This run uses the IHP SG13G2 PDK with a modified .lib file. The gates' delay, capacitance and power values were changed, so the results differ from those of the original IHP SG13G2. The other PDK files (.lef, .gds, wire RC) are unchanged.

File: src/rtl/hamming_tx_s.sv
// Serial Hamming(7,4) transmitter: accepts a nibble, builds the receiver-layout
// codeword (optional single-bit flip) and shifts it out MSB-first with a bit strobe.
module hamming_tx_s #(
  parameter int unsigned BIT_CYCLES = 4,
  parameter int unsigned GAP_CYCLES = 2
) (
  input  logic       clk,
  input  logic       rst_n,
  input  logic [3:0] data_in,
  input  logic       valid_in,
  output logic       ready_out,
  input  logic       err_en,
  input  logic [2:0] err_pos,
  output logic       d_out,
  output logic       strobe_out,
  output logic       busy_out,
  output logic       frame_done,
  output logic [6:0] codeword_out
);

  localparam int unsigned PW = (BIT_CYCLES > 2) ? $clog2(BIT_CYCLES) : 1;
  localparam int unsigned GW = (GAP_CYCLES > 1) ? $clog2(GAP_CYCLES) : 1;
  localparam logic [PW-1:0] PH_LAST  = PW'(BIT_CYCLES - 1);
  localparam logic [PW-1:0] PH_HALF  = PW'(BIT_CYCLES / 2);
  localparam logic [GW-1:0] GAP_LAST = GW'(GAP_CYCLES - 1);

  typedef enum logic [1:0] {IDLE, SHIFT, GAP} state_t;

  state_t        state;
  logic [2:0]    bit_idx;
  logic [PW-1:0] phase;
  logic [GW-1:0] gap_cnt;

  logic [6:0]    cw_clean;
  logic [6:0]    cw_tx;
  logic          ph_wrap;
  logic [PW-1:0] ph_next;
  logic [2:0]    bit_next;

  always_comb begin
    cw_clean = {data_in[3] ^ data_in[2] ^ data_in[0],
                data_in[3] ^ data_in[1] ^ data_in[0],
                data_in[3],
                data_in[2] ^ data_in[1] ^ data_in[0],
                data_in[2],
                data_in[1],
                data_in[0]};
    // err_pos = 7 shifts the single one out of the 7-bit mask: clean codeword.
    cw_tx    = err_en ? (cw_clean ^ (7'b000_0001 << err_pos)) : cw_clean;
  end

  always_comb begin
    ph_wrap  = (phase == PH_LAST);
    ph_next  = ph_wrap ? '0 : phase + PW'(1);
    bit_next = ph_wrap ? bit_idx - 3'd1 : bit_idx;
  end

  // Outputs are driven from the next-cycle phase/bit so they stay registered
  // yet line up with the counters they describe.
  always_ff @(posedge clk or negedge rst_n) begin
    if (!rst_n) begin
      state        <= IDLE;
      bit_idx      <= '0;
      phase        <= '0;
      gap_cnt      <= '0;
      ready_out    <= 1'b0;
      d_out        <= 1'b0;
      strobe_out   <= 1'b0;
      busy_out     <= 1'b0;
      frame_done   <= 1'b0;
      codeword_out <= '0;
    end else begin
      frame_done <= 1'b0;
      case (state)
        IDLE: begin
          if (ready_out && valid_in) begin
            codeword_out <= cw_tx;
            d_out        <= cw_tx[6];
            strobe_out   <= 1'b0;
            bit_idx      <= 3'd6;
            phase        <= '0;
            ready_out    <= 1'b0;
            busy_out     <= 1'b1;
            state        <= SHIFT;
          end else begin
            ready_out  <= 1'b1;
            d_out      <= 1'b0;
            strobe_out <= 1'b0;
          end
        end
        SHIFT: begin
          if (bit_idx == 3'd0 && ph_wrap) begin
            d_out      <= 1'b0;
            strobe_out <= 1'b0;
            gap_cnt    <= '0;
            state      <= GAP;
          end else begin
            phase      <= ph_next;
            bit_idx    <= bit_next;
            d_out      <= codeword_out[bit_next];
            strobe_out <= (ph_next >= PH_HALF);
            frame_done <= (bit_next == 3'd0) && (ph_next == PH_LAST);
          end
        end
        GAP: begin
          if (gap_cnt == GAP_LAST) begin
            busy_out  <= 1'b0;
            ready_out <= 1'b1;
            state     <= IDLE;
          end else begin
            gap_cnt <= gap_cnt + GW'(1);
          end
        end
        default: state <= IDLE;
      endcase
    end
  end

endmodule

File: config.mk
export PLATFORM = ihp-sg13g2
export DESIGN_NAME = hamming_tx_s
export DESIGN_NICKNAME = d
export VERILOG_FILES = /design/src/rtl/hamming_tx_s.sv
export SDC_FILE = /design/constraint.sdc
export NUM_CORES = 1
export LEC_CHECK = 0
export ABC_AREA = 1
export BUFFER_PORTS_ARGS = -buffer_cell sg13g2_buf_2
export CORE_AREA = 20 20 115 118
export CTS_CLUSTER_SIZE = 7
export DETAILED_ROUTE_END_ITERATION = 10
export DIE_AREA = 0 0 135 138
export GPL_TIMING_DRIVEN = 0
export HOLD_SLACK_MARGIN = 0.1
export LIB_FILES = /design/modified/sg13g2_stdcell_typ_1p20V_25C.lib
export SYNTH_ARGS = -nofsm -noshare
export SYNTH_HDL_FRONTEND = slang
export SYNTH_SLANG_ARGS = --single-unit
File: constraint.sdc
create_clock -name clk -period 1.4 [get_ports clk]
set_input_delay 0 -clock clk [delete_from_list [all_inputs] [get_ports clk]]
set_output_delay 0 -clock clk [all_outputs]
set_load 0.05 [all_outputs]
File: ihp-sg13g2_excerpts/config.mk
# Excerpt of ihp-sg13g2/config.mk
# A value set with ?= is a default, which the design's own settings replace.
export DONT_USE_CELLS += \
sg13g2_lgcp_1 \
sg13g2_sighold \
sg13g2_slgcp_1 \
sg13g2_dfrbp_2
export CORE_MARGIN ?= 17.5
export PLACE_DENSITY ?= 0.65
export MIN_ROUTING_LAYER    ?= Metal2
export MAX_ROUTING_LAYER    ?= Metal5
File: ihp-sg13g2_excerpts/tech.lef
# Excerpt of ihp-sg13g2/lef/sg13g2_tech.lef
LAYER Metal2
  TYPE ROUTING ;
  DIRECTION VERTICAL ;
  PITCH 0.48 ;
  WIDTH 0.20 ;
END Metal2
LAYER Metal3
  TYPE ROUTING ;
  DIRECTION HORIZONTAL ;
  PITCH 0.42 ;
  WIDTH 0.20 ;
END Metal3
LAYER Metal4
  TYPE ROUTING ;
  DIRECTION VERTICAL ;
  PITCH 0.48 ;
  WIDTH 0.20 ;
END Metal4
LAYER Metal5
  TYPE ROUTING ;
  DIRECTION HORIZONTAL ;
  PITCH 0.42 ;
  WIDTH 0.20 ;
END Metal5
# Excerpt of ihp-sg13g2/lef/sg13g2_stdcell.lef
SITE CoreSite
  CLASS CORE ;
  SIZE 0.48 BY 3.78 ;
END CoreSite
File: ihp-sg13g2_excerpts/setRC.tcl
# Excerpt of ihp-sg13g2/setRC.tcl
# Resistance in kohm and capacitance in pF, per um of wire. Final timing uses extracted values instead.
set_layer_rc -layer Metal2 -resistance 2.53519E-03 -capacitance 1.69121E-04
set_layer_rc -layer Metal3 -resistance 1.54329E-03 -capacitance 1.82832E-04
set_layer_rc -layer Metal4 -resistance 6.31424E-04 -capacitance 1.66454E-04
set_layer_rc -layer Metal5 -resistance 6.84051E-04 -capacitance 8.57431E-05
set_wire_rc -signal -resistance 2.07259E-03 -capacitance 1.73072E-04
set_wire_rc -clock -resistance 2.48603E-03 -capacitance 1.44812E-04
File: ihp-sg13g2_excerpts/modified/cells.lib
/* modified .lib (not the original values) */
/* Excerpt of the modified library that the flow read. It holds, for a selection of cell families,
   the type with the most total area after synthesis of the first run. It also covers part of the
   worst setup path after synthesis of the first run. Some of that path's arcs have their delay
   table, with only the index points near the path's slews and loads. The other tables are samples,
   cut to their first index points. Everything else is left out. */
/* /design/modified/sg13g2_stdcell_typ_1p20V_25C.lib (modified) */
library (sg13g2_stdcell_typ_1p20V_25C) {
  delay_model : table_lookup;
  capacitive_load_unit (1,pf);
  leakage_power_unit : "1pW";
  time_unit : "1ns";
  voltage_unit : "1V";
  nom_voltage : 1.2;
  power_lut_template (POWER_7x7ds1) {
    variable_1 : input_transition_time;
    variable_2 : total_output_net_capacitance;
  }
  lu_table_template (TIMING_DELAY_7x7ds1) {
    variable_1 : input_net_transition;
    variable_2 : total_output_net_capacitance;
  }
  power_lut_template (passive_POWER_7x1ds1) {
    variable_1 : input_transition_time;
  }
  cell (sg13g2_a21o_1) {
    area : 12.7008;
    cell_leakage_power : 364.081;
    pin (X) {
      direction : "output";
      function : "((A1*A2)+B1)";
      max_capacitance : 0.3;
      timing () {
        related_pin : "A1";
        timing_sense : positive_unate;
        timing_type : combinational;
        cell_rise (TIMING_DELAY_7x7ds1) {
          index_1 ("0.0186, 0.0966");
          index_2 ("0.001, 0.0234");
          values ( \
            "0.0710765, 0.133285", \
            "0.102646, 0.164964" \
          );
        }
      }
    }
    pin (A1) {
      direction : "input";
      capacitance : 0.00206536;
    }
    pin (A2) {
      direction : "input";
      capacitance : 0.00213358;
    }
    pin (B1) {
      direction : "input";
      capacitance : 0.00200004;
    }
  }
  cell (sg13g2_buf_8) {
    area : 23.5872;
    cell_leakage_power : 1295.33;
    pin (X) {
      direction : "output";
      function : "A";
      max_capacitance : 2.4;
      timing () {
        related_pin : "A";
        timing_sense : positive_unate;
        timing_type : combinational;
        cell_fall (TIMING_DELAY_7x7ds1) {
          index_1 ("0.0186, 0.0966");
          index_2 ("0.001, 0.1872");
          values ( \
            "0.0630408, 0.128584", \
            "0.100198, 0.166951" \
          );
        }
      }
    }
    pin (A) {
      direction : "input";
      capacitance : 0.00942236;
    }
  }
  cell (sg13g2_dfrbpq_1) {
    area : 48.9888;
    cell_leakage_power : 1046.56;
    pin (Q) {
      direction : "output";
      function : "IQ";
      max_capacitance : 0.3;
      timing () {
        related_pin : "CLK";
        timing_sense : non_unate;
        timing_type : rising_edge;
        cell_rise (TIMING_DELAY_7x7ds1) {
          index_1 ("0.0186, 0.0966");
          index_2 ("0.039, 0.0648");
          values ( \
            "0.18541, 0.235719", \
            "0.212194, 0.262252" \
          );
        }
      }
    }
    pin (CLK) {
      direction : "input";
      capacitance : 0.00318513;
      internal_power () {
        rise_power (passive_POWER_7x1ds1) {
          index_1 ("0.0186, 0.0966");
          values ( \
            "0.0193319, 0.0186559" \
          );
        }
      }
    }
    pin (D) {
      direction : "input";
      capacitance : 0.00163256;
    }
    pin (RESET_B) {
      direction : "input";
      capacitance : 0.00584966;
    }
    ff (IQ,IQN) {
      clear : "RESET_B'";
      clocked_on : "CLK";
      next_state : "D";
    }
  }
  cell (sg13g2_inv_1) {
    area : 5.4432;
    cell_leakage_power : 142.387;
    pin (Y) {
      direction : "output";
      function : "!(A)";
      max_capacitance : 0.3;
      internal_power () {
        related_pin : "A";
        rise_power (POWER_7x7ds1) {
          index_1 ("0.0186, 0.0966, 0.174");
          index_2 ("0.001, 0.0234");
          values ( \
            "0.0027027, 0.0034755", \
            "0.0027019, 0.00304531", \
            "0.00302849, 0.00294617" \
          );
        }
      }
    }
    pin (A) {
      direction : "input";
      capacitance : 0.00226529;
    }
  }
  cell (sg13g2_inv_4) {
    area : 10.8864;
    pin (Y) {
      direction : "output";
      function : "!(A)";
      max_capacitance : 1.2;
      timing () {
        related_pin : "A";
        timing_sense : negative_unate;
        timing_type : combinational;
        cell_fall (TIMING_DELAY_7x7ds1) {
          index_1 ("0.0186, 0.0966, 0.174");
          index_2 ("0.001, 0.0936");
          values ( \
            "0.00992141, 0.0439897", \
            "0.019508, 0.071783", \
            "0.0243597, 0.0924925" \
          );
        }
      }
    }
    pin (A) {
      direction : "input";
      capacitance : 0.00886467;
    }
  }
  cell (sg13g2_nand2_1) {
    area : 7.2576;
    cell_leakage_power : 177.115;
    pin (Y) {
      direction : "output";
      function : "!(A*B)";
      max_capacitance : 0.3;
      internal_power () {
        related_pin : "B";
        rise_power (POWER_7x7ds1) {
          index_1 ("0.0186, 0.0966, 0.174");
          index_2 ("0.001, 0.0234, 0.039");
          values ( \
            "0.00243605, 0.0026203, 0.00258948", \
            "0.00224554, 0.0024503, 0.00245679", \
            "0.00239083, 0.00237329, 0.00241963" \
          );
        }
      }
    }
    pin (A) {
      direction : "input";
      capacitance : 0.00320338;
    }
    pin (B) {
      direction : "input";
      capacitance : 0.00330571;
    }
  }
  cell (sg13g2_nand2_2) {
    area : 10.8864;
    pin (Y) {
      direction : "output";
      function : "!(A*B)";
      max_capacitance : 0.6;
      timing () {
        related_pin : "A";
        timing_sense : negative_unate;
        timing_type : combinational;
        cell_fall (TIMING_DELAY_7x7ds1) {
          index_1 ("0.0186, 0.0966, 0.174");
          index_2 ("0.001, 0.0468, 0.078");
          values ( \
            "0.0183209, 0.0848014, 0.12869", \
            "0.0321184, 0.112124, 0.156546", \
            "0.0399032, 0.135856, 0.183003" \
          );
        }
      }
    }
    pin (A) {
      direction : "input";
      capacitance : 0.0062067;
    }
    pin (B) {
      direction : "input";
      capacitance : 0.00634157;
    }
  }
  cell (sg13g2_nor2_1) {
    area : 7.2576;
    cell_leakage_power : 202.333;
    pin (Y) {
      direction : "output";
      function : "!(A+B)";
      max_capacitance : 0.3;
    }
    pin (A) {
      direction : "input";
      capacitance : 0.00331434;
    }
    pin (B) {
      direction : "input";
      capacitance : 0.00318178;
    }
  }
  cell (sg13g2_nor3_2) {
    area : 16.3296;
    pin (Y) {
      direction : "output";
      function : "!(A+B+C)";
      max_capacitance : 0.6;
      timing () {
        related_pin : "C";
        timing_sense : negative_unate;
        timing_type : combinational;
        cell_rise (TIMING_DELAY_7x7ds1) {
          index_1 ("0.0186, 0.0966");
          index_2 ("0.001, 0.0468");
          values ( \
            "0.043983, 0.24085", \
            "0.066051, 0.268697" \
          );
        }
      }
    }
    pin (A) {
      direction : "input";
      capacitance : 0.00627806;
    }
    pin (B) {
      direction : "input";
      capacitance : 0.00626946;
    }
    pin (C) {
      direction : "input";
      capacitance : 0.00607332;
    }
  }
  cell (sg13g2_o21ai_1) {
    area : 9.072;
    cell_leakage_power : 234.284;
    pin (Y) {
      direction : "output";
      function : "!((A1+A2)*B1)";
      max_capacitance : 0.3;
      timing () {
        related_pin : "A1";
        timing_sense : negative_unate;
        timing_type : combinational;
        cell_rise (TIMING_DELAY_7x7ds1) {
          index_1 ("0.0186, 0.0966");
          index_2 ("0.001, 0.0234");
          values ( \
            "0.0401049, 0.134176", \
            "0.057209, 0.153619" \
          );
        }
      }
    }
    pin (A1) {
      direction : "input";
      capacitance : 0.0030344;
    }
    pin (A2) {
      direction : "input";
      capacitance : 0.00300654;
    }
    pin (B1) {
      direction : "input";
      capacitance : 0.00288867;
    }
  }
  cell (sg13g2_xnor2_1) {
    area : 14.5152;
    cell_leakage_power : 366.162;
    pin (Y) {
      direction : "output";
      function : "!(A^B)";
      max_capacitance : 0.3;
      timing () {
        related_pin : "A";
        timing_sense : non_unate;
        timing_type : combinational;
        cell_rise (TIMING_DELAY_7x7ds1) {
          index_1 ("0.0186, 0.0966, 0.174");
          index_2 ("0.001, 0.0234, 0.039");
          values ( \
            "0.0435169, 0.149132, 0.221078", \
            "0.0655502, 0.174866, 0.247103", \
            "0.0792378, 0.197094, 0.269954" \
          );
        }
      }
    }
    pin (A) {
      direction : "input";
      capacitance : 0.00432878;
    }
    pin (B) {
      direction : "input";
      capacitance : 0.003918;
    }
  }
}
# results with the modified .lib
# The excerpt's cells in the synthesized netlist of the first run
# cell n total_area_um2
set synth_cell_usage {}
lappend synth_cell_usage {dfrbpq_1 20 979.8}
lappend synth_cell_usage {nand2_1 41 297.6}
lappend synth_cell_usage {inv_1 33 179.6}
lappend synth_cell_usage {o21ai_1 16 145.2}
lappend synth_cell_usage {xnor2_1 8 116.1}
lappend synth_cell_usage {nand2_2 3 32.7}
lappend synth_cell_usage {a21o_1 2 25.4}
lappend synth_cell_usage {buf_8 1 23.6}
lappend synth_cell_usage {nor2_1 3 21.8}
lappend synth_cell_usage {nor3_2 1 16.3}
lappend synth_cell_usage {inv_4 1 10.9}
lappend synth_cell_usage {{types not in the excerpt (7)} 26 243.1}
lappend synth_cell_usage {total 155 2092.0}

# Worst setup path after synthesis of the first run, arc by arc
# No wires, ideal clock.
dict set report synth_launch {
  kind {register to register}
  launch_clk_at_ns 0.0000
}
# cell arc edges in_slew_ns load_pF cell_delay_ns
set synth_arcs {}
lappend synth_arcs {dfrbpq_1 CLK->Q rise->rise 0.0000 0.0593 0.2186}
lappend synth_arcs {nand2_2 A->Y rise->fall 0.1728 0.0090 0.0566}
lappend synth_arcs {nor3_2 C->Y fall->rise 0.0425 0.0177 0.1231}
lappend synth_arcs {inv_4 A->Y rise->fall 0.1399 0.0248 0.0380}
lappend synth_arcs {buf_8 A->X fall->fall 0.0272 0.0303 0.0775}
lappend synth_arcs {o21ai_1 A1->Y fall->rise 0.0272 0.0016 0.0446}
dict set report synth_path_end {
  arrival_ns 0.5583
  required_ns 1.3160
  setup_slack_ns 0.7576
}

# results with the modified .lib
==> impl_metrics.toml, run 1 <==
[sta]
holdWs_ns = 0.1895
finalSetupViolCount = 0
max_freq_mhz = 727.8
fin_crit_ns = 1.374
tightestPinTransition_ns = 0.2422
rsz0062_at_grt = "no"
finalCritPeriodShare_pct = 98.14
hold_violations = 0
drv_fanout = 0
final_max_slew_viol_count = 0
max-slew-margin-rel_pct = 90.34
fin_tns_setup_ns = 0
finalClockSkew_ns = 0.002185

[grt]
grt_pass1_wl_um = 6148
grt_pass1_vias = 1072
grt_use_total_pct = 3.004
antenna_found_initial = 0
grt_max_degree = 9
grt.overflow.total = 0

[place]
place_congestion = 0.5113
dpl.hpwl_um = 2962
portBuffers = 22

[synth]
netlist_top_cells_area = "dfrbpq_1, nand2_1, inv_1, nand3_1, o21ai_1"
ys_ff_latch = 20
seq_area_frac_synth_pct = 46.84
synth-warning-count = 1
syn_inst = 155
synthTopCellsByCount = "nand2_1, inv_1, dfrbpq_1"
post-synth-top-count-cell = "nand2_1"
synth_top_area_share_pct = 46.84
avgSynthCellArea_sq_um = 13.50
syn_area_sq_mm = 0.002092
synth_cell_types = 18
synth-main-ff-cell = "dfrbpq_1"
synth_top_area_cell = "dfrbpq_1"
synthesis.nets = 166

[setup_path]
end_kind = "register"
critical_path_arrival_ns = 1.48
r2r_cells = 6
cp-endpoint = "d_out$_DFFE_PN0P_"
timing.rr.end = "codeword_out[2]$_DFFE_PN0P_"
timing.rr.start = "ready_out$_DFFE_PN0P_"
start_kind = "primary input"
critPathLaunch = "err_en"
ff2ff_setup_slack_ns = 0.45
cp.required_ns = 1.51
worst-setup-path-type = "primary input to register"
crit_fanout = 2

[route]
drc_errors = 0
ant_nets = 0
drtIter0Drc = 32
via_count = 1054
wl_um = 3888
wl_per_cell_um = 19.15
via_per_inst = 5.192
drt_pass1_iterations = 4

[hold_path]
hold_path.class = "register to register"

[clock_tree]
h-tree-depth = 2
clk_path_buf_depth = 2
cts_made_buffers = 5
root_buffer = "buf_4"
cts_sinks = 20
clk_pin_slew_ns = 0.04
cts_tree = "done"
clk_latency_ns = 0.19

[floorplan]
initial_core_util_pct = 23.41
die_y_um = 138
io_pins = 23
core_sq_mm = 0.008936
core.rowCount = 25
dieArea_sq_mm = 0.01863
nWellTaps = 0
fp.dieW_um = 135

[layout]
final_nets = 216
drive_gt1_share_pct = 17.24
syn2layout_area_growth_pct = 27.75
antenna_cells = 0
num-fill-cells = 615

[power]
pwr-share-seq_pct = 60.5
p_switching_mw = 0.8840
ir_drop_uv = 24840
p_leak_nw = 978.5
combPwrFrac_pct = 31.3
switching_share_pct = 25.70
power.density_mw_per_mm2 = 1287
p_int_mw = 2.554
p_clk_share_pct = 8.3

[job]
max_cap_viol_count = 0

[status]
outcome = "complete, no violations"
-- cells by family after synthesis --
group,after synthesis,share of synthesized area [%]
compound gates,19,8.671
xor+xnor,9,6.245
buf+inv,36,10.58
flops,20,46.84
simple gates,71,27.67
-- state kept, by name, summed over array words and instances, names as in the netlist --
register and flops:
bit_idx 3, busy_out 1, codeword_out 7, d_out 1, frame_done 1, gap_cnt 1
phase 2, ready_out 1, state 2, strobe_out 1
-- worst min-delay path by stage --
stage | start | endpoint | slack, ns | cells after the start
after floorplan | rst_n | bit_idx[0]$_DFFE_PN0P_ | 0.07 | 0
after global placement | strobe_out$_DFFE_PN0P_ | strobe_out$_DFFE_PN0P_ | 0.18 | 2
after detailed placement | rst_n | strobe_out$_DFFE_PN0P_ | 0.17 | 1
after CTS | strobe_out$_DFFE_PN0P_ | strobe_out$_DFFE_PN0P_ | 0.19 | 2
after global routing | strobe_out$_DFFE_PN0P_ | strobe_out$_DFFE_PN0P_ | 0.21 | 2
final | strobe_out$_DFFE_PN0P_ | strobe_out$_DFFE_PN0P_ | 0.19 | 2
-- routing by layer --
metal	part of all wire [%]	wire, um	global-route usage [%]	vias up
Metal5	0	0	0	-
Metal4	2.8	110	0	0
Metal1	-	-	-	595
Metal3	47	1828	5.101	16
Metal2	50	1949	7.106	443
-- final cells by class --
cell class / instances / area (sq um) / share of cell area, %
flip-flops and latches: 20 / 979.8 / 36.66
clock buffers: 5 / 72.58 / 2.716
repair buffers: 43 / 504.4 / 18.87
inverters: 35 / 197.8 / 7.400
multi-input cells: 99 / 894.5 / 33.47
plain buffers: 1 / 23.59 / 0.8826
-- stage by stage --
step	power (mW)	instance area [sq um]	std cells	utilization (%)	setup WS, ns
finish	3.439	2673	203	29.91	0.02602
detailed placement	3.132	2321	181	25.97	0.6335
floorplan	2.845	2092	155	-	0.7576
CTS	3.467	2671	203	29.89	0.03399
global placement	3.112	2292	177	25.64	0.7975
global route	3.595	2673	203	29.91	0.006400
-- cell usage in the layout (no fill, tap or decap), types with 2 or more instances in the layout --
| cell | netlist | final |
|---|---|---|
| nand2_1 | 41 | 41 |
| inv_1 | 33 | 33 |
| buf_2 | 0 | 22 |
| dfrbpq_1 | 20 | 20 |
| nand3_1 | 19 | 19 |
| o21ai_1 | 16 | 16 |
| dlygate4sd3_1 | 0 | 16 |
| xnor2_1 | 8 | 8 |
| buf_4 | 0 | 5 |
| buf_1 | 0 | 4 |
| nand2_2 | 3 | 3 |
| nor2_1 | 3 | 2 |
| nor3_1 | 2 | 2 |
| a21o_1 | 2 | 2 |
-- critical path: stages --
cell and delay [ns]:
dlygate4sd3_1 0.35, buf_2 0.08, nand2_1 0.04, dlygate4sd3_1 0.41, nor2_2 0.07, dlygate4sd3_1 0.37, nand2b_1 0.05, inv_1 0.02
o21ai_1 0.05, inv_1 0.02, nand3_1 0.02
-- power groups by stage --
stage	logic, mW	registers (mW)	clock network [mW]
floorplan	0.533	2.31	0
global placement	1.01	2.10	0
detailed placement	1.03	2.10	0
CTS	1.09	2.08	0.297
global route	1.17	2.10	0.318
finish	1.08	2.08	0.284
-- repair_timing --
action / 4_1_cts / 5_1_grt
endpoints found under the hold margin: 14 / 0
endpoints found under the setup margin: 0 / 1
hold buffers: 17 / 0
setup buffers: 0 / 0
resized for setup: 0 / 2
No activity file was read; power rests on OpenSTA's default activity.
==> run 2, diff against run 1 <==
- CTS_BUF_LIST: not set -> sg13g2_buf_8 sg13g2_buf_16
- SLEW_MARGIN: not set -> 10
# results with the modified .lib
==> run 2 against run 1 <==
- sequential share of layout area up 0.30 points
- die area did not move
- first-iteration DRC count is 3.1% lower
- register-to-register slack gained 0.22 ns
==> impl_metrics.toml, run 2 (same netlist as run 1, synthesis figures left out) <==
[grt]
grt_max_degree = 9
antenna_found_initial = 0
grt.overflow.total = 0
grt_use_total_pct = 3.015
grt_pass1_vias = 1058
grt_pass1_wl_um = 6069

[clock_tree]
h-tree-depth = 2
cts_tree = "done"
root_buffer = "buf_8"
cts_sinks = 20
clk_pin_slew_ns = 0.03
clk_latency_ns = 0.14
cts_resized = 0
clk_path_buf_depth = 2
cts_made_buffers = 5

[sta]
finalCritPeriodShare_pct = 73.82
max_freq_mhz = 967.6
tightestPinTransition_ns = 0.2500
drv_fanout = 0
fin_crit_ns = 1.033
fin_tns_setup_ns = 0
final_max_slew_viol_count = 0
setup_ws_ns = 0.3665
finalSetupViolCount = 0
hold_violations = 0
rsz0062_at_grt = "no"
finalClockSkew_ns = 0.0004480
max-slew-margin-rel_pct = 90.03

[layout]
antenna_cells = 0
regMostFlops = "codeword_out"
finish.utilization_pct = 29.67
reg_top3 = "codeword_out: 7 flops, bit_idx: 3 flops"
mostFrequentLayoutCells = "nand2_1, inv_1, buf_2"
final_nets = 212
syn2layout_area_growth_pct = 26.71
largest_register_ffs = 7
design_area_sq_mm = 0.002651
drive_gt1_share_pct = 17.09
mostFrequentLayoutCell = "nand2_1"

[route]
ant_nets = 0
drc_errors = 0
via_count = 1021
via_per_inst = 5.131
drtIter0Drc = 31
wl_um = 3852
wl_per_cell_um = 19.36
drt_pass1_iterations = 4

[place]
portBuffers = 22
place_ws_ns = 0.6335
dpl-instance-area_sq_mm = 0.002321
dpl.hpwl_um = 2962
place_congestion = 0.5113

[setup_path]
cp.required_ns = 1.46
cp_cell_sequence = "dlygate4sd3_1, buf_2, inv_1, nand2_1, nor2_1, xnor2_1, dlygate4sd3_1, o21ai_1"
end_kind = "register"
timing.rr.start = "ready_out$_DFFE_PN0P_"
start_kind = "primary input"
critPathBufInv = 4
critical_path_arrival_ns = 1.09
critical_path.top_delay_family = "buffers and inverters"
timing.rr.end = "codeword_out[5]$_DFFE_PN0P_"
critical_path.max_stage_delay_ns = 0.38
critPathMostFrequentCell = "dlygate4sd3_1"
crit_fanout = 4
worst-setup-path-type = "primary input to register"
ff2ff_setup_slack_ns = 0.67
path_depth = 8
cp_slowest_cell = "dlygate4sd3_1"
critPathLaunch = "err_pos[0]"
r2r_cells = 6

[power]
power.density_mw_per_mm2 = 1358
ir_drop_uv = 19290
p_leak_nw = 980.0

[floorplan]
nWellTaps = 0
dieArea_sq_mm = 0.01863
die_y_um = 138
fp.dieW_um = 135
io_pins = 23
core_sq_mm = 0.008936
core.rowCount = 25
initial_core_util_pct = 23.41

[status]
outcome = "complete, no violations"

[hold_path]
holdPathEnd = "codeword_out[5]$_DFFE_PN0P_"
hold_path.startpoint = "err_en"
worstHoldPathCells = 5
hold_path.class = "primary input to register"

[job]
max_cap_viol_count = 0
==> run 2: cell types whose count changed in the layout (fill, tap and decap cells not counted) <==
cell	previous run	this run
dlygate4sd3_1	16	13
buf_8	1	6
nor2_2	1	0
buf_4	5	0
nor2_1	2	3
dlygate4sd2_1	1	0
==> run 2: worst min-delay path, cell delays in order <==
cell	delay [ns]
buf_2	0.06
nand2_1	0.04
nor3_1	0.04
xor2_1	0.07
o21ai_1	0.03
==> run 2: through the flow <==
step / power [mW] / cells / hold WS, ns
floorplan: 2.845 / 155 / 0.06791
global placement: 3.112 / 177 / 0.1809
detailed placement: 3.132 / 181 / 0.1678
CTS: 3.626 / 199 / 0.1092
global route: 3.754 / 199 / 0.1377
finish: 3.600 / 199 / 0.1194
==> run 2: routing by layer <==
layer	track usage (%)	up-vias	wire length, um
Metal5	0	-	0
Metal4	0	0	27
Metal3	5.179	8	1778
Metal2	7.057	425	2046
Metal1	-	588	-
==> run 2: cell type report <==
| cell class | instances | area [sq um] |
|---|---|---|
| Multi-Input combinational cell | 99 | 890.9 |
| Clock buffer | 5 | 117.9 |
| Inverter | 35 | 197.8 |
| Fill cell | 621 | 6285 |
| Buffer | 1 | 23.59 |
| Timing Repair Buffer | 39 | 440.9 |
| Sequential cell | 20 | 979.8 |
==> run 2: how the worst max path moves through the flow <==
stage                                       end  slack, ns
floorplan           codeword_out[5]$_DFFE_PN0P_       0.76
global placement    codeword_out[5]$_DFFE_PN0P_       0.80
detailed placement  codeword_out[1]$_DFFE_PN0P_       0.63
CTS                 codeword_out[2]$_DFFE_PN0P_       0.39
global route        codeword_out[2]$_DFFE_PN0P_       0.31
finish              codeword_out[2]$_DFFE_PN0P_       0.37
==> run 2: power by group <==
group          switching [mW]  internal, mW  total [mW]
clock network           0.156         0.308       0.465
logic                   0.631         0.419        1.05
registers               0.121          1.96        2.09
total                   0.908          2.69        3.60
==> run 2: what timing repair did <==
item	in CTS	in global routing
hold endpoints to repair	12	0
setup buffers	0	0
hold buffers	13	0
==> run 3, diff against run 2 <==
- ABC_AREA: 1 -> 0
- clock period: 1.4 -> 1 ns (I/O delays scaled with it)
# results with the modified .lib
==> run 3 against run 2 <==
- sequential share of layout area fell by 0.051 points
- core utilization barely moved
- clock power rose by 38%
- area after synthesis rose by 0.35%
- largest cell class is now multi-input gates
- worst hold slack got worse by 0.029 ns
- global-route usage rose by 0.060 points
==> impl_metrics.toml, run 3 <==
[status]
outcome = "complete, no violations"

[route]
wl_per_cell_um = 23.24
wl_um = 3997
drc_errors = 0
wl_metal4_um = 11
topRoutingLayerUsed = "Metal4"
drtIter0Drc = 19
via_count = 1019
drt_pass1_iterations = 2
ant_nets = 0
via_per_inst = 5.924
wl_metal3_um = 1968
wl_metal2_um = 2017

[layout]
largest_register_ffs = 7
finish.utilization_pct = 29.71
finalNonFillerCells = 172
antenna_cells = 0
mostFrequentLayoutCells = "buf_2, dfrbpq_1, nor2_1, o21ai_1"
final_nets = 185
drive_gt1_share_pct = 22.67
num-fill-cells = 599
syn2layout_area_growth_pct = 26.45
mostFrequentLayoutCell = "buf_2"
regMostFlops = "codeword_out"
reg_top3 = "codeword_out: 7 flops, bit_idx: 3 flops"

[job]
max_cap_viol_count = 0

[synth]
ys_ff_latch = 20
netlist_top_cells_area = "dfrbpq_1, xnor2_1, o21ai_1, xor2_1, a21oi_1"
synthXorXnorAreaFrac_pct = 8.989
synth-warning-count = 1
post-synth-top-count-cell = "dfrbpq_1"
synth_top_area_share_pct = 46.67
synth_simple_gate_area_share_pct = 21.78
synth_top_area_cell = "dfrbpq_1"
seq_area_frac_synth_pct = 46.67
synth-main-ff-cell = "dfrbpq_1"
synth_comb_area_leader = "simple AND/OR/NAND/NOR gates"
syn_inst = 125
synthesis.nets = 136
synthMuxAreaShare_pct = 2.766
synth_cell_types = 30
synth_compound_area_share_pct = 13.83
syn_area_sq_mm = 0.002099
synthTopCellsByCount = "dfrbpq_1, nor2_1, o21ai_1"
avgSynthCellArea_sq_um = 16.79

[setup_path]
critical_path.top_delay_family = "buffers and inverters"
cp_cell_sequence = "buf_2, dlygate4sd3_1, nand3_1, dlygate4sd3_1, xnor2_1, a21oi_1"
end_kind = "register"
cp_slowest_cell = "dlygate4sd3_1"
critical_path.max_stage_delay_ns = 0.38
worst-setup-path-type = "primary input to register"
critPathBufInv = 3
crit_fanout = 4
start_kind = "primary input"
critPathMostFrequentCell = "dlygate4sd3_1"
cp.required_ns = 1.06
critical_path_arrival_ns = 0.99

[grt]
grt_max_degree = 9
antenna_found_initial = 0
grt.overflow.total = 0
grt_use_total_pct = 3.075
grt_pass1_vias = 1063
grt_pass1_wl_um = 6415

[clock_tree]
clk_path_buf_depth = 2
clk_latency_ns = 0.14
post-cts-setup-buffers = 0
clk_pin_slew_ns = 0.03
cts_sinks = 20
cts_made_buffers = 5
cts_tree = "done"
root_buffer = "buf_8"
h-tree-depth = 2

[sta]
finalSetupViolCount = 0
drv_fanout = 0
finalCritPeriodShare_pct = 93.20
rsz0062_at_grt = "no"
tightestPinTransition_ns = 0.2654
fin_crit_ns = 0.9320
finalClockSkew_ns = 0.001818
final_max_slew_viol_count = 0
max-slew-margin-rel_pct = 89.41
max_freq_mhz = 1073
hold_violations = 0
fin_tns_setup_ns = 0

[place]
dpl.cell_count = 157
portBuffers = 22
place_congestion = 0.5178
dpl.hpwl_um = 3155

[power]
p_total_mw = 5.036
power.density_mw_per_mm2 = 1897
p_leak_nw = 992.4
ir_drop_uv = 15640

[floorplan]
die_y_um = 138
fp.dieW_um = 135
io_pins = 23
core_sq_mm = 0.008936
dieArea_sq_mm = 0.01863
core.rowCount = 25
initial_core_util_pct = 23.49
nWellTaps = 0

[hold_path]
hold_path.class = "primary input to register"
-- run 3: cell count changes after synthesis, moves of 5 or more --
cell,change
xor2_1,+5
nand3_1,-15
nand2_1,-34
nor2_1,+8
o21ai_1,-5
nor3_1,+5
inv_1,-26
a21oi_1,+9
-- run 3: path summary, 6_finish.rpt --
check                                         endpoint  depth (start not counted)                 start  slack [ns]
min reg2reg                       phase[1]$_DFFE_PN0P_                          2  phase[1]$_DFFE_PN0P_        0.20
max                        codeword_out[3]$_DFFE_PN0P_                          6            err_pos[1]        0.07
max in group asynchronous       strobe_out$_DFFE_PN0P_                          3                 rst_n        0.47
min in group asynchronous  codeword_out[6]$_DFFE_PN0P_                          2                 rst_n        0.21
max reg2reg                          d_out$_DFFE_PN0P_                          7  phase[0]$_DFFE_PN0P_        0.07
min                        codeword_out[5]$_DFFE_PN0P_                          4            err_pos[2]        0.09
-- run 3: final cells by class --
| cell class | instances | area, sq um | area share (%) |
|---|---|---|---|
| Clock buffer | 5 | 117.9 | 4.443 |
| Inverter | 7 | 38.10 | 1.435 |
| Sequential cell | 20 | 979.8 | 36.91 |
| Timing Repair Buffer | 42 | 437.3 | 16.47 |
| Multi-Input combinational cell | 93 | 994.3 | 37.46 |
| Buffer | 5 | 87.09 | 3.281 |
-- run 3: cell families (layout without fill, tap and decap cells) --
logic type      Yosys count  in the layout
compound gates           28             28
xor+xnor                 13             13
simple gates             50             50
mux                       2              2
buf+inv                  12             59
flops                    20             20
-- run 3: worst reg2reg max path: stages (launching register included) --
cell and delay [ns]:
dfrbpq_1 0.13, buf_8 0.07, buf_1 0.15, nand2_2 0.08
mux4_1 0.25, and2_1 0.05, nor3_1 0.08, o21ai_1 0.05
-- run 3: report_power, final --
part	switching, mW	total (mW)	internal (mW)
combinational	0.857	1.61	0.753
clock	0.212	0.644	0.430
sequential	0.153	2.78	2.63
-- run 3: metrics by stage --
step | worst slack, ns | hold slack, ns | area (sq um)
after detailed placement | -0.009365 | 0.1951 | 2371
after global placement | 0.1296 | 0.1838 | 2299
after global routing | 0.02271 | 0.1027 | 2654
after CTS | 0.03867 | 0.1036 | 2671
after floorplan | 0.1770 | 0.06791 | 2099
final | 0.06805 | 0.09014 | 2654
-- run 3: what timing repair did --
item	CTS	global route
setup endpoints to repair	6	1
gates resized for setup	1	0
gates cloned	0	0
hold endpoints to repair	7	0
hold buffers	11	0
-- run 3: layer usage --
metal | vias up | track usage (%)
Metal3 | 2 | 5.643
Metal2 | 469 | 6.736
Metal5 | - | 0
Metal4 | 0 | 0
Metal1 | 548 | -
